$ cat config.mk
export PLATFORM = asap7
export DESIGN_NAME = sifive_insight_tlb_probe_capture_flat
export DESIGN_NICKNAME = d
export VERILOG_FILES = /design/src/rtl/sifive_insight_tlb_probe_capture_if.sv /design/src/rtl/sifive_insight_tlb_probe_capture.sv /design/src/flat_wrapper.sv
export SDC_FILE = /design/constraint.sdc
export NUM_CORES = 1
export LEC_CHECK = 0
export ABC_AREA = 1
export BUFFER_PORTS_ARGS = -buffer_cell BUFx2_ASAP7_75t_R
export CAP_MARGIN = 15
export CORE_MARGIN = 0.5
export CORE_UTILIZATION = 55
export CORNER = BC
export CTS_BUF_LIST = BUFx4_ASAP7_75t_R
export DETAILED_ROUTE_END_ITERATION = 12
export GPL_TIMING_DRIVEN = 0
export HOLD_SLACK_MARGIN = 12.0
export PLACE_DENSITY = 0.83
export REMOVE_ABC_BUFFERS = 1
export SYNTH_ARGS = -nofsm -noshare
export SYNTH_HDL_FRONTEND = slang
export SYNTH_SLANG_ARGS = --single-unit
$ cat constraint.sdc
# times in ps, capacitances in fF
create_clock -name clock -period 320 [get_ports clock]
set_input_delay 48 -clock clock [delete_from_list [all_inputs] [get_ports clock]]
set_output_delay 48 -clock clock [all_outputs]
set_load 2 [all_outputs]
$ cat src/rtl/sifive_insight_tlb_probe_capture_if.sv
// Snooped TileLink B-channel beats in, timestamped trace records out, plus
// the capture enable and the drop/occupancy status seen by the trace sink.
interface sifive_insight_tlb_probe_capture_if #(
  parameter int DEPTH  = 4,
  parameter int TS_W   = 16,
  parameter int DROP_W = 8
);
  localparam int LW = $clog2(DEPTH) + 1;

  logic              enable;
  logic              b_ready;
  logic              b_valid;
  logic [2:0]        b_opcode;
  logic [1:0]        b_param;
  logic [3:0]        b_size;
  logic              b_source;
  logic [31:0]       b_address;
  logic              rec_valid;
  logic              rec_ready;
  logic [2:0]        rec_opcode;
  logic [1:0]        rec_param;
  logic [3:0]        rec_size;
  logic              rec_source;
  logic [31:0]       rec_address;
  logic [TS_W-1:0]   rec_timestamp;
  logic              rec_gap;
  logic [DROP_W-1:0] drop_count;
  logic [LW-1:0]     fifo_level;

  modport master (
    output enable, b_ready, b_valid, b_opcode, b_param, b_size, b_source, b_address, rec_ready,
    input  rec_valid, rec_opcode, rec_param, rec_size, rec_source, rec_address,
           rec_timestamp, rec_gap, drop_count, fifo_level
  );

  modport slave (
    input  enable, b_ready, b_valid, b_opcode, b_param, b_size, b_source, b_address, rec_ready,
    output rec_valid, rec_opcode, rec_param, rec_size, rec_source, rec_address,
           rec_timestamp, rec_gap, drop_count, fifo_level
  );
endinterface

$ cat src/rtl/sifive_insight_tlb_probe_capture.sv
// Passive B-channel probe capture: timestamps each fired beat, buffers it in a
// small FIFO for the Insight trace sink and counts records lost to overflow.
module sifive_insight_tlb_probe_capture #(
  parameter int DEPTH  = 4,
  parameter int TS_W   = 16,
  parameter int DROP_W = 8
) (
  input logic clock,
  input logic reset,
  sifive_insight_tlb_probe_capture_if.slave bus
);
  localparam int AW = $clog2(DEPTH);
  localparam int LW = AW + 1;

  typedef struct packed {
    logic [2:0]      opcode;
    logic [1:0]      param;
    logic [3:0]      size;
    logic            source;
    logic [31:0]     address;
    logic [TS_W-1:0] timestamp;
    logic            gap;
  } rec_t;

  function automatic logic [DROP_W-1:0] satInc(input logic [DROP_W-1:0] v);
    return (&v) ? v : v + 1'b1;
  endfunction

  rec_t              mem [DEPTH];
  logic [AW-1:0]     wrPtr;
  logic [AW-1:0]     rdPtr;
  logic [LW-1:0]     level;
  logic [TS_W-1:0]   ts;
  logic [DROP_W-1:0] dropCount;
  logic              gapPending;
  logic              recValid;
  logic              cap;
  logic              pop;
  logic              push;
  logic              full;

  assign recValid = (level != '0);
  assign full     = (level == LW'(DEPTH));
  assign cap      = bus.enable & bus.b_valid & bus.b_ready;
  assign pop      = recValid & bus.rec_ready;
  // A full FIFO still takes a beat when the head leaves in the same cycle.
  assign push     = cap & (~full | pop);

  // Capture stage boundary: control state (reset applies here only)
  always_ff @(posedge clock) begin
    if (reset) begin
      wrPtr      <= '0;
      rdPtr      <= '0;
      level      <= '0;
      ts         <= '0;
      dropCount  <= '0;
      gapPending <= 1'b0;
    end else begin
      ts    <= ts + 1'b1;
      level <= level + LW'(push) - LW'(pop);
      if (push) wrPtr <= wrPtr + 1'b1;
      if (pop)  rdPtr <= rdPtr + 1'b1;
      if (push) begin
        gapPending <= 1'b0;
      end else if (cap) begin
        gapPending <= 1'b1;
        dropCount  <= satInc(dropCount);
      end
    end
  end

  // Record storage boundary: data only, qualified by push
  always_ff @(posedge clock) begin
    if (push) begin
      mem[wrPtr] <= '{opcode:    bus.b_opcode,
                      param:     bus.b_param,
                      size:      bus.b_size,
                      source:    bus.b_source,
                      address:   bus.b_address,
                      timestamp: ts,
                      gap:       gapPending};
    end
  end

  assign bus.rec_valid     = recValid;
  assign bus.rec_opcode    = mem[rdPtr].opcode;
  assign bus.rec_param     = mem[rdPtr].param;
  assign bus.rec_size      = mem[rdPtr].size;
  assign bus.rec_source    = mem[rdPtr].source;
  assign bus.rec_address   = mem[rdPtr].address;
  assign bus.rec_timestamp = mem[rdPtr].timestamp;
  assign bus.rec_gap       = mem[rdPtr].gap;
  assign bus.drop_count    = dropCount;
  assign bus.fifo_level    = level;
endmodule

$ cat src/flat_wrapper.sv
// flat-port wrapper written by rule: the top's interface ports become plain ports
module sifive_insight_tlb_probe_capture_flat 
#(
  parameter int DEPTH  = 4,
  parameter int TS_W   = 16,
  parameter int DROP_W = 8
)
  (clock, reset, bus_enable, bus_b_ready, bus_b_valid, bus_b_opcode, bus_b_param, bus_b_size, bus_b_source, bus_b_address, bus_rec_ready, bus_rec_valid, bus_rec_opcode, bus_rec_param, bus_rec_size, bus_rec_source, bus_rec_address, bus_rec_timestamp, bus_rec_gap, bus_drop_count, bus_fifo_level);
  sifive_insight_tlb_probe_capture_if #(.DEPTH(DEPTH), .TS_W(TS_W), .DROP_W(DROP_W)) bus_i ();
  input logic clock;
  input logic reset;
  input wire logic [$bits(bus_i.enable)-1:0] bus_enable;
  input wire logic [$bits(bus_i.b_ready)-1:0] bus_b_ready;
  input wire logic [$bits(bus_i.b_valid)-1:0] bus_b_valid;
  input wire logic [$bits(bus_i.b_opcode)-1:0] bus_b_opcode;
  input wire logic [$bits(bus_i.b_param)-1:0] bus_b_param;
  input wire logic [$bits(bus_i.b_size)-1:0] bus_b_size;
  input wire logic [$bits(bus_i.b_source)-1:0] bus_b_source;
  input wire logic [$bits(bus_i.b_address)-1:0] bus_b_address;
  input wire logic [$bits(bus_i.rec_ready)-1:0] bus_rec_ready;
  output wire logic [$bits(bus_i.rec_valid)-1:0] bus_rec_valid;
  output wire logic [$bits(bus_i.rec_opcode)-1:0] bus_rec_opcode;
  output wire logic [$bits(bus_i.rec_param)-1:0] bus_rec_param;
  output wire logic [$bits(bus_i.rec_size)-1:0] bus_rec_size;
  output wire logic [$bits(bus_i.rec_source)-1:0] bus_rec_source;
  output wire logic [$bits(bus_i.rec_address)-1:0] bus_rec_address;
  output wire logic [$bits(bus_i.rec_timestamp)-1:0] bus_rec_timestamp;
  output wire logic [$bits(bus_i.rec_gap)-1:0] bus_rec_gap;
  output wire logic [$bits(bus_i.drop_count)-1:0] bus_drop_count;
  output wire logic [$bits(bus_i.fifo_level)-1:0] bus_fifo_level;
  assign bus_i.enable = bus_enable;
  assign bus_i.b_ready = bus_b_ready;
  assign bus_i.b_valid = bus_b_valid;
  assign bus_i.b_opcode = bus_b_opcode;
  assign bus_i.b_param = bus_b_param;
  assign bus_i.b_size = bus_b_size;
  assign bus_i.b_source = bus_b_source;
  assign bus_i.b_address = bus_b_address;
  assign bus_i.rec_ready = bus_rec_ready;
  assign bus_rec_valid = bus_i.rec_valid;
  assign bus_rec_opcode = bus_i.rec_opcode;
  assign bus_rec_param = bus_i.rec_param;
  assign bus_rec_size = bus_i.rec_size;
  assign bus_rec_source = bus_i.rec_source;
  assign bus_rec_address = bus_i.rec_address;
  assign bus_rec_timestamp = bus_i.rec_timestamp;
  assign bus_rec_gap = bus_i.rec_gap;
  assign bus_drop_count = bus_i.drop_count;
  assign bus_fifo_level = bus_i.fifo_level;
  sifive_insight_tlb_probe_capture #(.DEPTH(DEPTH), .TS_W(TS_W), .DROP_W(DROP_W)) u_core (.clock(clock), .reset(reset), .bus(bus_i));
endmodule
==> run_summary.xml, run 1 <==
<?xml version="1.0" encoding="UTF-8"?>
<metrics>
  <group name="status">
    <metric name="outcome" unit="">complete, no violations</metric>
  </group>
  <group name="cts">
    <metric name="h-tree-depth" unit="">2</metric>
    <metric name="cts_tree" unit="">done</metric>
    <metric name="clock_latency_late_sink" unit="ps">70</metric>
    <metric name="clock-sinks" unit="">270</metric>
    <metric name="clk_path_buf_depth" unit="">3</metric>
    <metric name="cts_inserted_buffers" unit="">46</metric>
    <metric name="cts_root_buf" unit="">BUFx4_ASAP7_75t_R</metric>
    <metric name="clk_transition_reported_paths" unit="ps">14</metric>
  </group>
  <group name="synthesis">
    <metric name="syn-instance-count" unit="">1301</metric>
    <metric name="yosys-top-cells-area" unit="">DFFHQNx1_ASAP7_75t_R, NAND2x1_ASAP7_75t_R, OA21x2_ASAP7_75t_R</metric>
    <metric name="post-synth-top-area-fraction" unit="%">45.14</metric>
    <metric name="ys_seq_elements" unit="">270</metric>
    <metric name="async_reset_ff_share" unit="%">0</metric>
    <metric name="syn_avg_cell_area" unit="um^2">0.1341</metric>
    <metric name="yosysUniqueCellTypes" unit="">30</metric>
    <metric name="synth_warnings" unit="">1</metric>
    <metric name="syn-cell-area" unit="um^2">174.4</metric>
    <metric name="synth_top_cells_by_count" unit="">NAND2x1_ASAP7_75t_R, DFFHQNx1_ASAP7_75t_R, OA21x2_ASAP7_75t_R, AO21x1_ASAP7_75t_R, BUFx2_ASAP7_75t_R</metric>
    <metric name="cell_with_the_most_instances_after_synthesis" unit="">NAND2x1_ASAP7_75t_R</metric>
    <metric name="synth_seq_area_share" unit="%">45.14</metric>
    <metric name="leading_register_cell_type_out_of_synthesis" unit="">DFFHQNx1_ASAP7_75t_R</metric>
    <metric name="netlist.top_cell.by_area" unit="">DFFHQNx1_ASAP7_75t_R</metric>
  </group>
  <group name="die">
    <metric name="dieArea" unit="um^2">353.7</metric>
    <metric name="design.portCount" unit="">119</metric>
    <metric name="die_span_y" unit="um">18.81</metric>
    <metric name="number_of_core_rows" unit="">65</metric>
    <metric name="floorplan.initialDensity" unit="%">55.95</metric>
    <metric name="core-area" unit="um^2">311.8</metric>
    <metric name="floorplan.die.width" unit="um">18.81</metric>
  </group>
  <group name="layout">
    <metric name="postLayoutCellArea" unit="um^2">197.0</metric>
    <metric name="antenna_cells" unit="">0</metric>
    <metric name="final_core_util" unit="%">63.20</metric>
    <metric name="area_delta_synth_final" unit="%">12.96</metric>
    <metric name="share_of_cells_above_drive_strength_1" unit="%">38.39</metric>
    <metric name="final_cells" unit="">1641</metric>
    <metric name="layout.nets" unit="">1534</metric>
  </group>
  <group name="drt">
    <metric name="drc" unit="">0</metric>
    <metric name="vias_per_cell" unit="">7.222</metric>
    <metric name="routed_wire_length_per_instance" unit="um">1.892</metric>
    <metric name="first_pass_iters" unit="">4</metric>
    <metric name="drtIter0Drc" unit="">232</metric>
    <metric name="wl" unit="mm">3.104</metric>
    <metric name="dr_total_vias" unit="">11850</metric>
    <metric name="drtAntennaViolNets" unit="">0</metric>
  </group>
  <group name="setup_path">
    <metric name="cp.arrival" unit="ps">255</metric>
    <metric name="worstPathMaxFanout" unit="">38</metric>
    <metric name="timing.rr.end" unit="">u_core.mem[2][58]</metric>
    <metric name="startpoint_of_the_lowest_slack_register_to_register_path" unit="">u_core.bus.fifo_level[1]</metric>
    <metric name="worst_r2r_path_depth" unit="">6</metric>
    <metric name="worst_setup_path_end_kind" unit="">output pin</metric>
    <metric name="setup_crit_path_kind" unit="">flop to output pin</metric>
    <metric name="timing.critical_path.required" unit="ps">272</metric>
    <metric name="critPathLaunchType" unit="">flop</metric>
    <metric name="r2r_setup_slack" unit="ps">38</metric>
  </group>
  <group name="timing">
    <metric name="fin_crit" unit="ps">302.7</metric>
    <metric name="post-route-period-util" unit="%">94.59</metric>
    <metric name="timing.setup.tns" unit="ps">0</metric>
    <metric name="timing.final.setup_violations" unit="">0</metric>
    <metric name="tightest_slew" unit="ps">138.6</metric>
    <metric name="unrepaired_setup_endpoints_after_global_routing" unit="">no</metric>
    <metric name="timing.final.max_slew_violations" unit="">0</metric>
    <metric name="max_freq" unit="MHz">3304</metric>
    <metric name="worst_case_setup_margin_in_the_final_layout" unit="ps">17.30</metric>
    <metric name="finalHoldViolCount" unit="">0</metric>
    <metric name="worst_slew_margin_relative_to_its_limit" unit="%">56.68</metric>
    <metric name="final.hold.worst_slack" unit="ps">17.96</metric>
    <metric name="fin_worst_skew" unit="ps">4.457</metric>
  </group>
  <group name="worst_hold_path">
    <metric name="holdPathStages" unit="">3</metric>
    <metric name="hold_path_class" unit="">input pin to flop</metric>
    <metric name="timing.hold.worst.start" unit="">bus_enable</metric>
    <metric name="hold_path_end" unit="">u_core.gapPending</metric>
  </group>
  <group name="power_and_ir_drop">
    <metric name="leakagePower" unit="nW">133.3</metric>
    <metric name="power_density" unit="mW/mm^2">21430</metric>
    <metric name="peakVddDrop" unit="V">0.004426</metric>
    <metric name="report.power.total" unit="mW">4.222</metric>
  </group>
  <group name="placement">
    <metric name="routabilityCongestion" unit="">0.5256</metric>
    <metric name="number_of_port_buffers" unit="">118</metric>
    <metric name="post-place-ws" unit="ps">-1.217</metric>
    <metric name="total_placed_cells_including_tap_cells" unit="">1473</metric>
    <metric name="placed_cell_area" unit="um^2">182.6</metric>
    <metric name="place_hpwl" unit="mm">1.792</metric>
  </group>
  <group name="global_routing">
    <metric name="grt_max_degree" unit="">59</metric>
    <metric name="wire_length_of_the_first_global_routing_pass" unit="mm">4.943</metric>
    <metric name="vias_in_the_first_global_route" unit="">10980</metric>
    <metric name="grt_overflow" unit="">0</metric>
    <metric name="globalRouteTotalUtil" unit="%">10.49</metric>
  </group>
  <group name="job">
    <metric name="drv.max_cap_violation_count" unit="">0</metric>
  </group>
</metrics>
[flip-flops by register name (all words and copies together), names as in the netlist, named ones only]
name                   flops
u_core.mem               236
u_core.rdPtr               2
u_core.wrPtr               2
u_core.bus.drop_count      8
u_core.gapPending          1
u_core.ts                 16
u_core.bus.fifo_level      3
[cell usage in the layout, fill, tap and decap left out]
cell type,Yosys,final
AND2x2_ASAP7_75t_R,5,5
AOI21x1_ASAP7_75t_R,8,8
BUFx4_ASAP7_75t_R,0,64
XNOR2x2_ASAP7_75t_R,1,1
AND3x4_ASAP7_75t_R,2,2
NAND2x1_ASAP7_75t_R,321,321
XOR2x2_ASAP7_75t_R,6,6
BUFx2_ASAP7_75t_R,52,206
OAI21x1_ASAP7_75t_R,6,6
INVx4_ASAP7_75t_R,2,3
NOR3x1_ASAP7_75t_R,2,2
OR2x2_ASAP7_75t_R,1,1
CKINVDCx16_ASAP7_75t_R,0,1
DFFHQNx3_ASAP7_75t_R,0,2
OR4x2_ASAP7_75t_R,1,4
NOR2x1_ASAP7_75t_R,25,25
NAND3x1_ASAP7_75t_R,4,4
BUFx6f_ASAP7_75t_R,10,2
AO21x1_ASAP7_75t_R,243,243
AOI211x1_ASAP7_75t_R,1,1
INVx2_ASAP7_75t_R,2,12
BUFx3_ASAP7_75t_R,7,3
AND3x1_ASAP7_75t_R,11,11
OA21x2_ASAP7_75t_R,245,245
INVx1_ASAP7_75t_R,43,41
BUFx16f_ASAP7_75t_R,0,17
OA211x2_ASAP7_75t_R,1,1
INVx6_ASAP7_75t_R,0,2
DFFHQNx1_ASAP7_75t_R,270,268
FAx1_ASAP7_75t_R,1,1
AND4x2_ASAP7_75t_R,2,2
NAND2x2_ASAP7_75t_R,1,1
[report_power, final]
part | switching [mW] | internal (mW)
clock network | 0.450 | 0.480
registers | 0.156 | 1.64
logic | 0.665 | 0.827
total | 1.27 | 2.95
[layout make-up]
type / count / area (um^2)
clock inverter: 10 / 0.5832
clock buffer: 64 / 6.532
multi-input combinational: 890 / 83.49
inverter: 47 / 2.610
tap: 130 / 3.791
timing repair buffer: 228 / 21.02
sequential: 270 / 78.79
timing repair inverter: 2 / 0.2333
fill: 1541 / 114.7
[worst max-delay path, cell delays in order (launching register included)]
cell                  delay (ps)
DFFHQNx3_ASAP7_75t_R          54
BUFx3_ASAP7_75t_R             27
BUFx16f_ASAP7_75t_R           22
AO21x1_ASAP7_75t_R            23
AO21x1_ASAP7_75t_R            17
NAND2x1_ASAP7_75t_R            9
BUFx2_ASAP7_75t_R             15
[cells by family after synthesis]
kind of cell,Yosys count,synth area share (%)
adders and majority gates,1,0.1170
xor gates and xnor gates,7,0.6436
and+or+nand+nor,378,19.45
DFF,270,45.14
buffers and inverters,141,7.029
AOI/OAI and AO/OA,504,27.62
[metal layers]
metal	vias to the layer above	wire length, um	share of wire (%)	global-route usage, %
M1	4689	-	-	-
M2	6419	1213	39	24.71
M3	614	1486	48	21.42
M4	130	305	9.8	2.567
M5	0	98	3.2	2.379
M6	0	0	0	0
M7	-	0	0	0
[how the worst max path moves through the flow]
stage          start              endpoint  slack [ps]
2_1_floorplan   flop    bus_rec_address[0]        -396
3_3_place_gp    flop     bus_rec_opcode[1]        -723
3_5_place_dp    flop  bus_rec_timestamp[7]          -1
4_1_cts         flop  bus_rec_timestamp[7]           3
5_1_grt         flop        bus_rec_source          10
6_report        flop       bus_rec_size[0]          17
[what timing repair did]
action                                 CTS  global route
cloned                                   1             1
gates resized for setup                 18             0
setup endpoints to repair               59            29
setup buffers                            5             0
endpoints found under the hold margin  177             0
hold buffers                            88             0
pin swaps                                0             6
No activity file was read; power rests on OpenSTA's default activity.
==> run 2, diff against run 1 <==
Settings changed: CORE_UTILIZATION 55 to 45, PLACE_DENSITY 0.83 to 0.72.
==> run 2 against run 1 <==
  * Clock power rose by 1%
  * First-iteration DRC count fell by 34%
  * Hold slack got worse by 0.49 ps
  * Wire length rose by 6.7%
  * Critical path depth did not move
  * Cell count rose by 1.0%
  * Via count rose by 0.19%
  * Sequential cell count did not move
  * Cell area rose by 0.67%
  * Count of clock-buffer cells in the layout rose by 3
  * Largest cell class unchanged
  * Largest power group unchanged
==> run_summary.xml, run 2 (synthesis results as in run 1) <==
<?xml version="1.0" encoding="UTF-8"?>
<metrics>
  <group name="worst_hold_path">
    <metric name="hold_path_end" unit="">u_core.mem[2][29]</metric>
    <metric name="timing.hold.worst.start" unit="">bus_b_address[12]</metric>
    <metric name="hold_path_class" unit="">input pin to flop</metric>
    <metric name="holdPathStages" unit="">4</metric>
  </group>
  <group name="global_routing">
    <metric name="vias_in_the_first_global_route" unit="">11090</metric>
    <metric name="globalRouteTotalUtil" unit="%">9.228</metric>
    <metric name="wire_length_of_the_first_global_routing_pass" unit="mm">5.258</metric>
    <metric name="grt_max_degree" unit="">55</metric>
    <metric name="grt_overflow" unit="">0</metric>
  </group>
  <group name="setup_path">
    <metric name="startpoint_of_the_lowest_slack_register_to_register_path" unit="">u_core.bus.fifo_level[1]</metric>
    <metric name="cp.arrival" unit="ps">261</metric>
    <metric name="timing.critical_path.required" unit="ps">272</metric>
    <metric name="cp_slowest_cell" unit="">DFFHQNx3_ASAP7_75t_R</metric>
    <metric name="worstPathMaxFanout" unit="">39</metric>
    <metric name="worst_setup_path_end_kind" unit="">output pin</metric>
    <metric name="worst_r2r_path_depth" unit="">6</metric>
    <metric name="cpPeakStageDelay" unit="ps">56</metric>
    <metric name="r2r_setup_slack" unit="ps">55</metric>
    <metric name="timing.rr.end" unit="">u_core.mem[3][31]</metric>
    <metric name="worstPathCellList" unit="">BUFx4f, BUFx16f, AO21x1, AO21x1, NAND2x1, BUFx2</metric>
    <metric name="critPathLaunchType" unit="">flop</metric>
    <metric name="setup_crit_path_kind" unit="">flop to output pin</metric>
    <metric name="crit_path_frequent_cell" unit="">AO21x1_ASAP7_75t_R</metric>
  </group>
  <group name="power_and_ir_drop">
    <metric name="share_seq_of_total_power" unit="%">42.2</metric>
    <metric name="power_density" unit="mW/mm^2">21520</metric>
    <metric name="cell_internal_power" unit="mW">2.991</metric>
    <metric name="leakagePower" unit="nW">134.4</metric>
    <metric name="switching_share" unit="%">29.94</metric>
    <metric name="combinationalPowerShare" unit="%">35.8</metric>
    <metric name="clock_power_share" unit="%">22.0</metric>
    <metric name="report.power.total" unit="mW">4.269</metric>
    <metric name="power.net_switching" unit="mW">1.278</metric>
    <metric name="peakVddDrop" unit="V">0.004359</metric>
  </group>
  <group name="layout">
    <metric name="final_cells" unit="">1658</metric>
    <metric name="postLayoutCellArea" unit="um^2">198.4</metric>
    <metric name="layout.cells.most_common_list" unit="">NAND2x1_ASAP7_75t_R, DFFHQNx1_ASAP7_75t_R, OA21x2_ASAP7_75t_R</metric>
    <metric name="largest-register" unit="">u_core.mem</metric>
    <metric name="largest_reg_flops" unit="">236</metric>
    <metric name="antenna_cells" unit="">0</metric>
    <metric name="area_delta_synth_final" unit="%">13.72</metric>
    <metric name="layout.nets" unit="">1542</metric>
    <metric name="layout.cells.most_common" unit="">NAND2x1_ASAP7_75t_R</metric>
    <metric name="share_of_cells_above_drive_strength_1" unit="%">38.51</metric>
  </group>
  <group name="cts">
    <metric name="clock-sinks" unit="">270</metric>
    <metric name="cts_tree" unit="">done</metric>
    <metric name="cts_root_buf" unit="">BUFx4_ASAP7_75t_R</metric>
    <metric name="clock_latency_late_sink" unit="ps">72</metric>
    <metric name="clk_path_buf_depth" unit="">3</metric>
    <metric name="h-tree-depth" unit="">2</metric>
    <metric name="cts_inserted_buffers" unit="">47</metric>
    <metric name="clk_transition_reported_paths" unit="ps">14</metric>
  </group>
  <group name="status">
    <metric name="outcome" unit="">complete, no violations</metric>
  </group>
  <group name="die">
    <metric name="die_span_y" unit="um">20.69</metric>
    <metric name="floorplan.initialDensity" unit="%">45.78</metric>
    <metric name="dieArea" unit="um^2">428.0</metric>
    <metric name="floorplan.die.width" unit="um">20.69</metric>
    <metric name="core-area" unit="um^2">381.1</metric>
    <metric name="number_of_core_rows" unit="">72</metric>
    <metric name="design.portCount" unit="">119</metric>
  </group>
  <group name="timing">
    <metric name="tightest_slew" unit="ps">135.5</metric>
    <metric name="unrepaired_setup_endpoints_after_global_routing" unit="">yes</metric>
    <metric name="timing.final.setup_violations" unit="">0</metric>
    <metric name="post-route-period-util" unit="%">96.56</metric>
    <metric name="max_freq" unit="MHz">3236</metric>
    <metric name="timing.final.max_slew_violations" unit="">0</metric>
    <metric name="fin_crit" unit="ps">309.0</metric>
    <metric name="worst_slew_margin_relative_to_its_limit" unit="%">57.67</metric>
    <metric name="finalHoldViolCount" unit="">0</metric>
    <metric name="fin_worst_skew" unit="ps">4.842</metric>
    <metric name="timing.setup.tns" unit="ps">0</metric>
  </group>
  <group name="drt">
    <metric name="drc" unit="">0</metric>
    <metric name="first_pass_iters" unit="">3</metric>
    <metric name="routed_wire_length_per_instance" unit="um">1.998</metric>
    <metric name="drtAntennaViolNets" unit="">0</metric>
    <metric name="drtIter0Drc" unit="">152</metric>
    <metric name="vias_per_cell" unit="">7.162</metric>
    <metric name="wl" unit="mm">3.312</metric>
    <metric name="dr_total_vias" unit="">11880</metric>
  </group>
  <group name="placement">
    <metric name="total_placed_cells_including_tap_cells" unit="">1486</metric>
    <metric name="routabilityCongestion" unit="">0.5324</metric>
    <metric name="number_of_port_buffers" unit="">118</metric>
    <metric name="placed_cell_area" unit="um^2">182.7</metric>
    <metric name="place_hpwl" unit="mm">1.837</metric>
  </group>
  <group name="job">
    <metric name="drv.max_cap_violation_count" unit="">0</metric>
  </group>
</metrics>
==> run 2: worst max path at each step <==
| stage | slack (ps) | cells after the start | endpoint |
|---|---|---|---|
| 4_1_cts | 3 | 7 | bus_rec_address[26] |
| 5_1_grt | -1 | 7 | bus_rec_timestamp[14] |
| 6_report | 11 | 6 | bus_rec_size[2] |
| 3_5_place_dp | -36 | 7 | bus_rec_size[0] |
| 2_1_floorplan | -396 | 4 | bus_rec_address[0] |
| 3_3_place_gp | -736 | 5 | bus_rec_size[0] |
==> run 2: final cells by class <==
type / count / area (um^2)
Inverter: 47 / 2.610
Multi-Input combinational cell: 890 / 83.49
Clock buffer: 67 / 6.838
Sequential cell: 270 / 78.79
Fill cell: 1944 / 182.7
Clock inverter: 3 / 0.1750
Tap cell: 144 / 4.199
Timing Repair Buffer: 236 / 22.15
Timing Repair inverter: 1 / 0.1166
==> run 2: repair_timing <==
action	in CTS	in global routing
gates cloned	2	2
hold endpoints to repair	179	0
resized for setup	18	3
setup buffers	6	3
hold buffers	89	0
pin swaps	6	5
setup endpoints to repair	59	27
==> run 2: layer usage <==
layer | vias up | global-route usage (%) | routed length (um)
M1 | 4700 | - | -
M2 | 6464 | 22.31 | 1373
M3 | 589 | 18.22 | 1556
M4 | 120 | 2.290 | 292
M5 | 2 | 2.282 | 89
M6 | 0 | 0 | 0
M7 | - | 0 | 0
==> run 2: power by group through the flow <==
stage	registers, mW	logic [mW]	clock network, mW
after floorplan	1.87	1.10	0
after global placement	1.91	1.43	0
after detailed placement	1.87	1.42	0
after CTS	1.80	1.52	0.951
after global routing	1.81	1.60	0.994
final	1.80	1.53	0.939
==> run 2: per-stage QoR <==
stage	worst slack, ps	utilization, %	hold slack, ps
2_1_floorplan	-396.1	-	35.22
3_3_place_gp	-735.8	46.49	36.06
3_5_place_dp	-36.06	47.95	37.15
4_1_cts	3.307	51.86	13.73
5_1_grt	-1.191	52.05	12.17
6_report	11.00	52.05	17.47
==> run 2: critical path: cells and delay by family, from the launching register on <==
family          cells  cell delay (ps)
compound gates      2               43
flops               1               56
buf+inv             3               61
simple gates        1                9
==> run 3, diff against run 2 <==
Settings changed: CORE_MARGIN 0.5 to 1.
==> run 3 against run 2 <==
  * The flow now finishes with violations (negative setup slack)
  * Utilization shrank 0.17 points
  * Clock power shrank 1%
  * Register-to-register slack gained 4 ps
  * Global-route usage shrank 0.90 points
  * Combinational power is essentially flat
  * Die area grew 9.9%
  * Critical path type unchanged
  * Clock skew shrank 0.24 ps
==> run_summary.xml, run 3 (synthesis results as in run 1) <==
<?xml version="1.0" encoding="UTF-8"?>
<metrics>
  <group name="status">
    <metric name="outcome" unit="">complete, but fails checks</metric>
    <metric name="failed_checks" unit="">negative setup slack</metric>
  </group>
  <group name="drt">
    <metric name="drtIter0Drc" unit="">174</metric>
    <metric name="route.layer.m2.wl" unit="mm">1.451</metric>
    <metric name="wl" unit="mm">3.356</metric>
    <metric name="drc" unit="">0</metric>
    <metric name="dr_wl_m4" unit="um">280</metric>
    <metric name="vias_per_cell" unit="">7.119</metric>
    <metric name="routed_wire_length_per_instance" unit="um">2.025</metric>
    <metric name="dr_total_vias" unit="">11800</metric>
    <metric name="drtAntennaViolNets" unit="">0</metric>
    <metric name="first_pass_iters" unit="">4</metric>
    <metric name="m3RoutedLength" unit="mm">1.526</metric>
  </group>
  <group name="cts">
    <metric name="clock-sinks" unit="">270</metric>
    <metric name="clk_transition_reported_paths" unit="ps">13</metric>
    <metric name="cts_inserted_buffers" unit="">47</metric>
    <metric name="clock_latency_late_sink" unit="ps">71</metric>
    <metric name="cts_tree" unit="">done</metric>
    <metric name="cts_root_buf" unit="">BUFx4_ASAP7_75t_R</metric>
    <metric name="h-tree-depth" unit="">2</metric>
    <metric name="clk_path_buf_depth" unit="">3</metric>
  </group>
  <group name="timing">
    <metric name="worst_case_setup_margin_in_the_final_layout" unit="ps">-9.480</metric>
    <metric name="finalHoldViolCount" unit="">0</metric>
    <metric name="post-route-period-util" unit="%">103.0</metric>
    <metric name="timing.final.setup_violations" unit="">21</metric>
    <metric name="worst_slew_margin_relative_to_its_limit" unit="%">57.15</metric>
    <metric name="timing.final.max_slew_violations" unit="">0</metric>
    <metric name="fin_crit" unit="ps">329.5</metric>
    <metric name="fin_worst_skew" unit="ps">4.599</metric>
    <metric name="tightest_slew" unit="ps">137.1</metric>
    <metric name="max_freq" unit="MHz">3035</metric>
    <metric name="timing.setup.tns" unit="ps">-95.51</metric>
  </group>
  <group name="global_routing">
    <metric name="wire_length_of_the_first_global_routing_pass" unit="mm">5.336</metric>
    <metric name="globalRouteTotalUtil" unit="%">8.326</metric>
    <metric name="grt_overflow" unit="">0</metric>
    <metric name="grt_max_degree" unit="">65</metric>
    <metric name="vias_in_the_first_global_route" unit="">11160</metric>
  </group>
  <group name="die">
    <metric name="core-area" unit="um^2">382.1</metric>
    <metric name="number_of_core_rows" unit="">72</metric>
    <metric name="floorplan.initialDensity" unit="%">45.65</metric>
    <metric name="design.portCount" unit="">119</metric>
    <metric name="dieArea" unit="um^2">470.4</metric>
    <metric name="floorplan.die.width" unit="um">21.69</metric>
    <metric name="die_span_y" unit="um">21.69</metric>
  </group>
  <group name="setup_path">
    <metric name="crit_path_frequent_cell" unit="">AO21x1_ASAP7_75t_R</metric>
    <metric name="cpPeakStageDelay" unit="ps">51</metric>
    <metric name="worstPathCellList" unit="">BUFx16f, INVx8, AO21x1, AO21x1, NAND2x1, BUFx2</metric>
    <metric name="r2r_setup_slack" unit="ps">59</metric>
    <metric name="worstPathMaxFanout" unit="">59</metric>
    <metric name="cp.arrival" unit="ps">281</metric>
    <metric name="worst_setup_path_end_kind" unit="">output pin</metric>
    <metric name="setup_crit_path_kind" unit="">flop to output pin</metric>
    <metric name="setup.worst_path.end" unit="">bus_rec_param[1]</metric>
    <metric name="worst_r2r_path_depth" unit="">5</metric>
    <metric name="cp_slowest_cell" unit="">DFFHQNx3_ASAP7_75t_R</metric>
    <metric name="timing.critical_path.required" unit="ps">272</metric>
    <metric name="startpoint_of_the_lowest_slack_register_to_register_path" unit="">u_core.bus.fifo_level[1]</metric>
    <metric name="timing.rr.end" unit="">u_core.mem[2][46]</metric>
    <metric name="critPathLaunchType" unit="">flop</metric>
  </group>
  <group name="layout">
    <metric name="area_delta_synth_final" unit="%">13.67</metric>
    <metric name="fillCellCount" unit="">1895</metric>
    <metric name="largest_reg_flops" unit="">236</metric>
    <metric name="final_cells" unit="">1657</metric>
    <metric name="antenna_cells" unit="">0</metric>
    <metric name="layout.cells.most_common_list" unit="">NAND2x1_ASAP7_75t_R, DFFHQNx1_ASAP7_75t_R, OA21x2_ASAP7_75t_R</metric>
    <metric name="layout.cells.most_common" unit="">NAND2x1_ASAP7_75t_R</metric>
    <metric name="share_of_cells_above_drive_strength_1" unit="%">38.47</metric>
    <metric name="largest-register" unit="">u_core.mem</metric>
    <metric name="postLayoutCellArea" unit="um^2">198.3</metric>
    <metric name="layout.nets" unit="">1541</metric>
  </group>
  <group name="placement">
    <metric name="total_placed_cells_including_tap_cells" unit="">1486</metric>
    <metric name="number_of_port_buffers" unit="">118</metric>
    <metric name="routabilityCongestion" unit="">0.5163</metric>
    <metric name="place_hpwl" unit="mm">1.913</metric>
    <metric name="placed_cell_area" unit="um^2">182.7</metric>
    <metric name="post-place-ws" unit="ps">-29.82</metric>
  </group>
  <group name="worst_hold_path">
    <metric name="hold_path_class" unit="">input pin to flop</metric>
    <metric name="timing.hold.worst.start" unit="">bus_enable</metric>
  </group>
  <group name="power_and_ir_drop">
    <metric name="leakagePower" unit="nW">134.2</metric>
    <metric name="power_density" unit="mW/mm^2">21560</metric>
    <metric name="peakVddDrop" unit="V">0.004292</metric>
    <metric name="report.power.total" unit="mW">4.274</metric>
  </group>
  <group name="job">
    <metric name="drv.max_cap_violation_count" unit="">0</metric>
  </group>
</metrics>
## run 3: power breakdown
part	total (mW)	leakage [nW]	internal, mW	switching, mW
Clock	0.929	5.15	0.489	0.440
Combinational	1.54	91.2	0.858	0.686
Sequential	1.80	37.8	1.65	0.156
## run 3: layer usage
| metal | vias to the layer above | share of wire (%) | global-route usage [%] |
|---|---|---|---|
| M7 | - | 0 | 0 |
| M6 | 0 | 0 | 0 |
| M5 | 0 | 2.9 | 2.150 |
| M4 | 112 | 8.3 | 2.233 |
| M3 | 573 | 45 | 15.86 |
| M2 | 6414 | 43 | 20.52 |
| M1 | 4698 | - | - |
## run 3: layout make-up
class | instances | area, um^2 | area share [%]
repair buffers | 234 | 21.93 | 11.06
well taps | 144 | 4.199 | 2.118
repair inverters | 2 | 0.2333 | 0.1177
inverters | 47 | 2.668 | 1.346
multi-input cells | 890 | 83.49 | 42.11
flip-flops and latches | 270 | 78.79 | 39.74
clock buffers | 66 | 6.736 | 3.397
clock inverters | 4 | 0.2333 | 0.1177
## run 3: how the worst min path moves through the flow
stage                             end  slack, ps  cells after the start
floorplan               u_core.ts[10]         35                      1
global placement        u_core.ts[10]         36                      1
detailed placement      u_core.ts[10]         36                      1
CTS                 u_core.gapPending         14                      3
global route        u_core.gapPending         13                      3
finish              u_core.gapPending         18                      3
## run 3: repair_timing
action / in CTS / in global routing
gates cloned: 1 / 5
resized for setup: 11 / 20
setup buffers: 5 / 3
hold endpoints to repair: 177 / 0
hold buffers: 88 / 0
endpoints found under the setup margin: 59 / 52
pin swaps: 0 / 2
## run 3: per-stage QoR
stage / utilization [%] / hold WS, ps
floorplan: - / 35.22
global placement: 46.36 / 36.11
detailed placement: 47.82 / 36.43
CTS: 51.56 / 13.91
global route: 51.89 / 13.06
finish: 51.89 / 17.85
## run 3: critical path: cells and delay by family, from the launching register on
family | cells | cell delay [ps]
compound gates | 2 | 47
buf+inv | 3 | 56
flops | 1 | 51
simple gates | 1 | 11
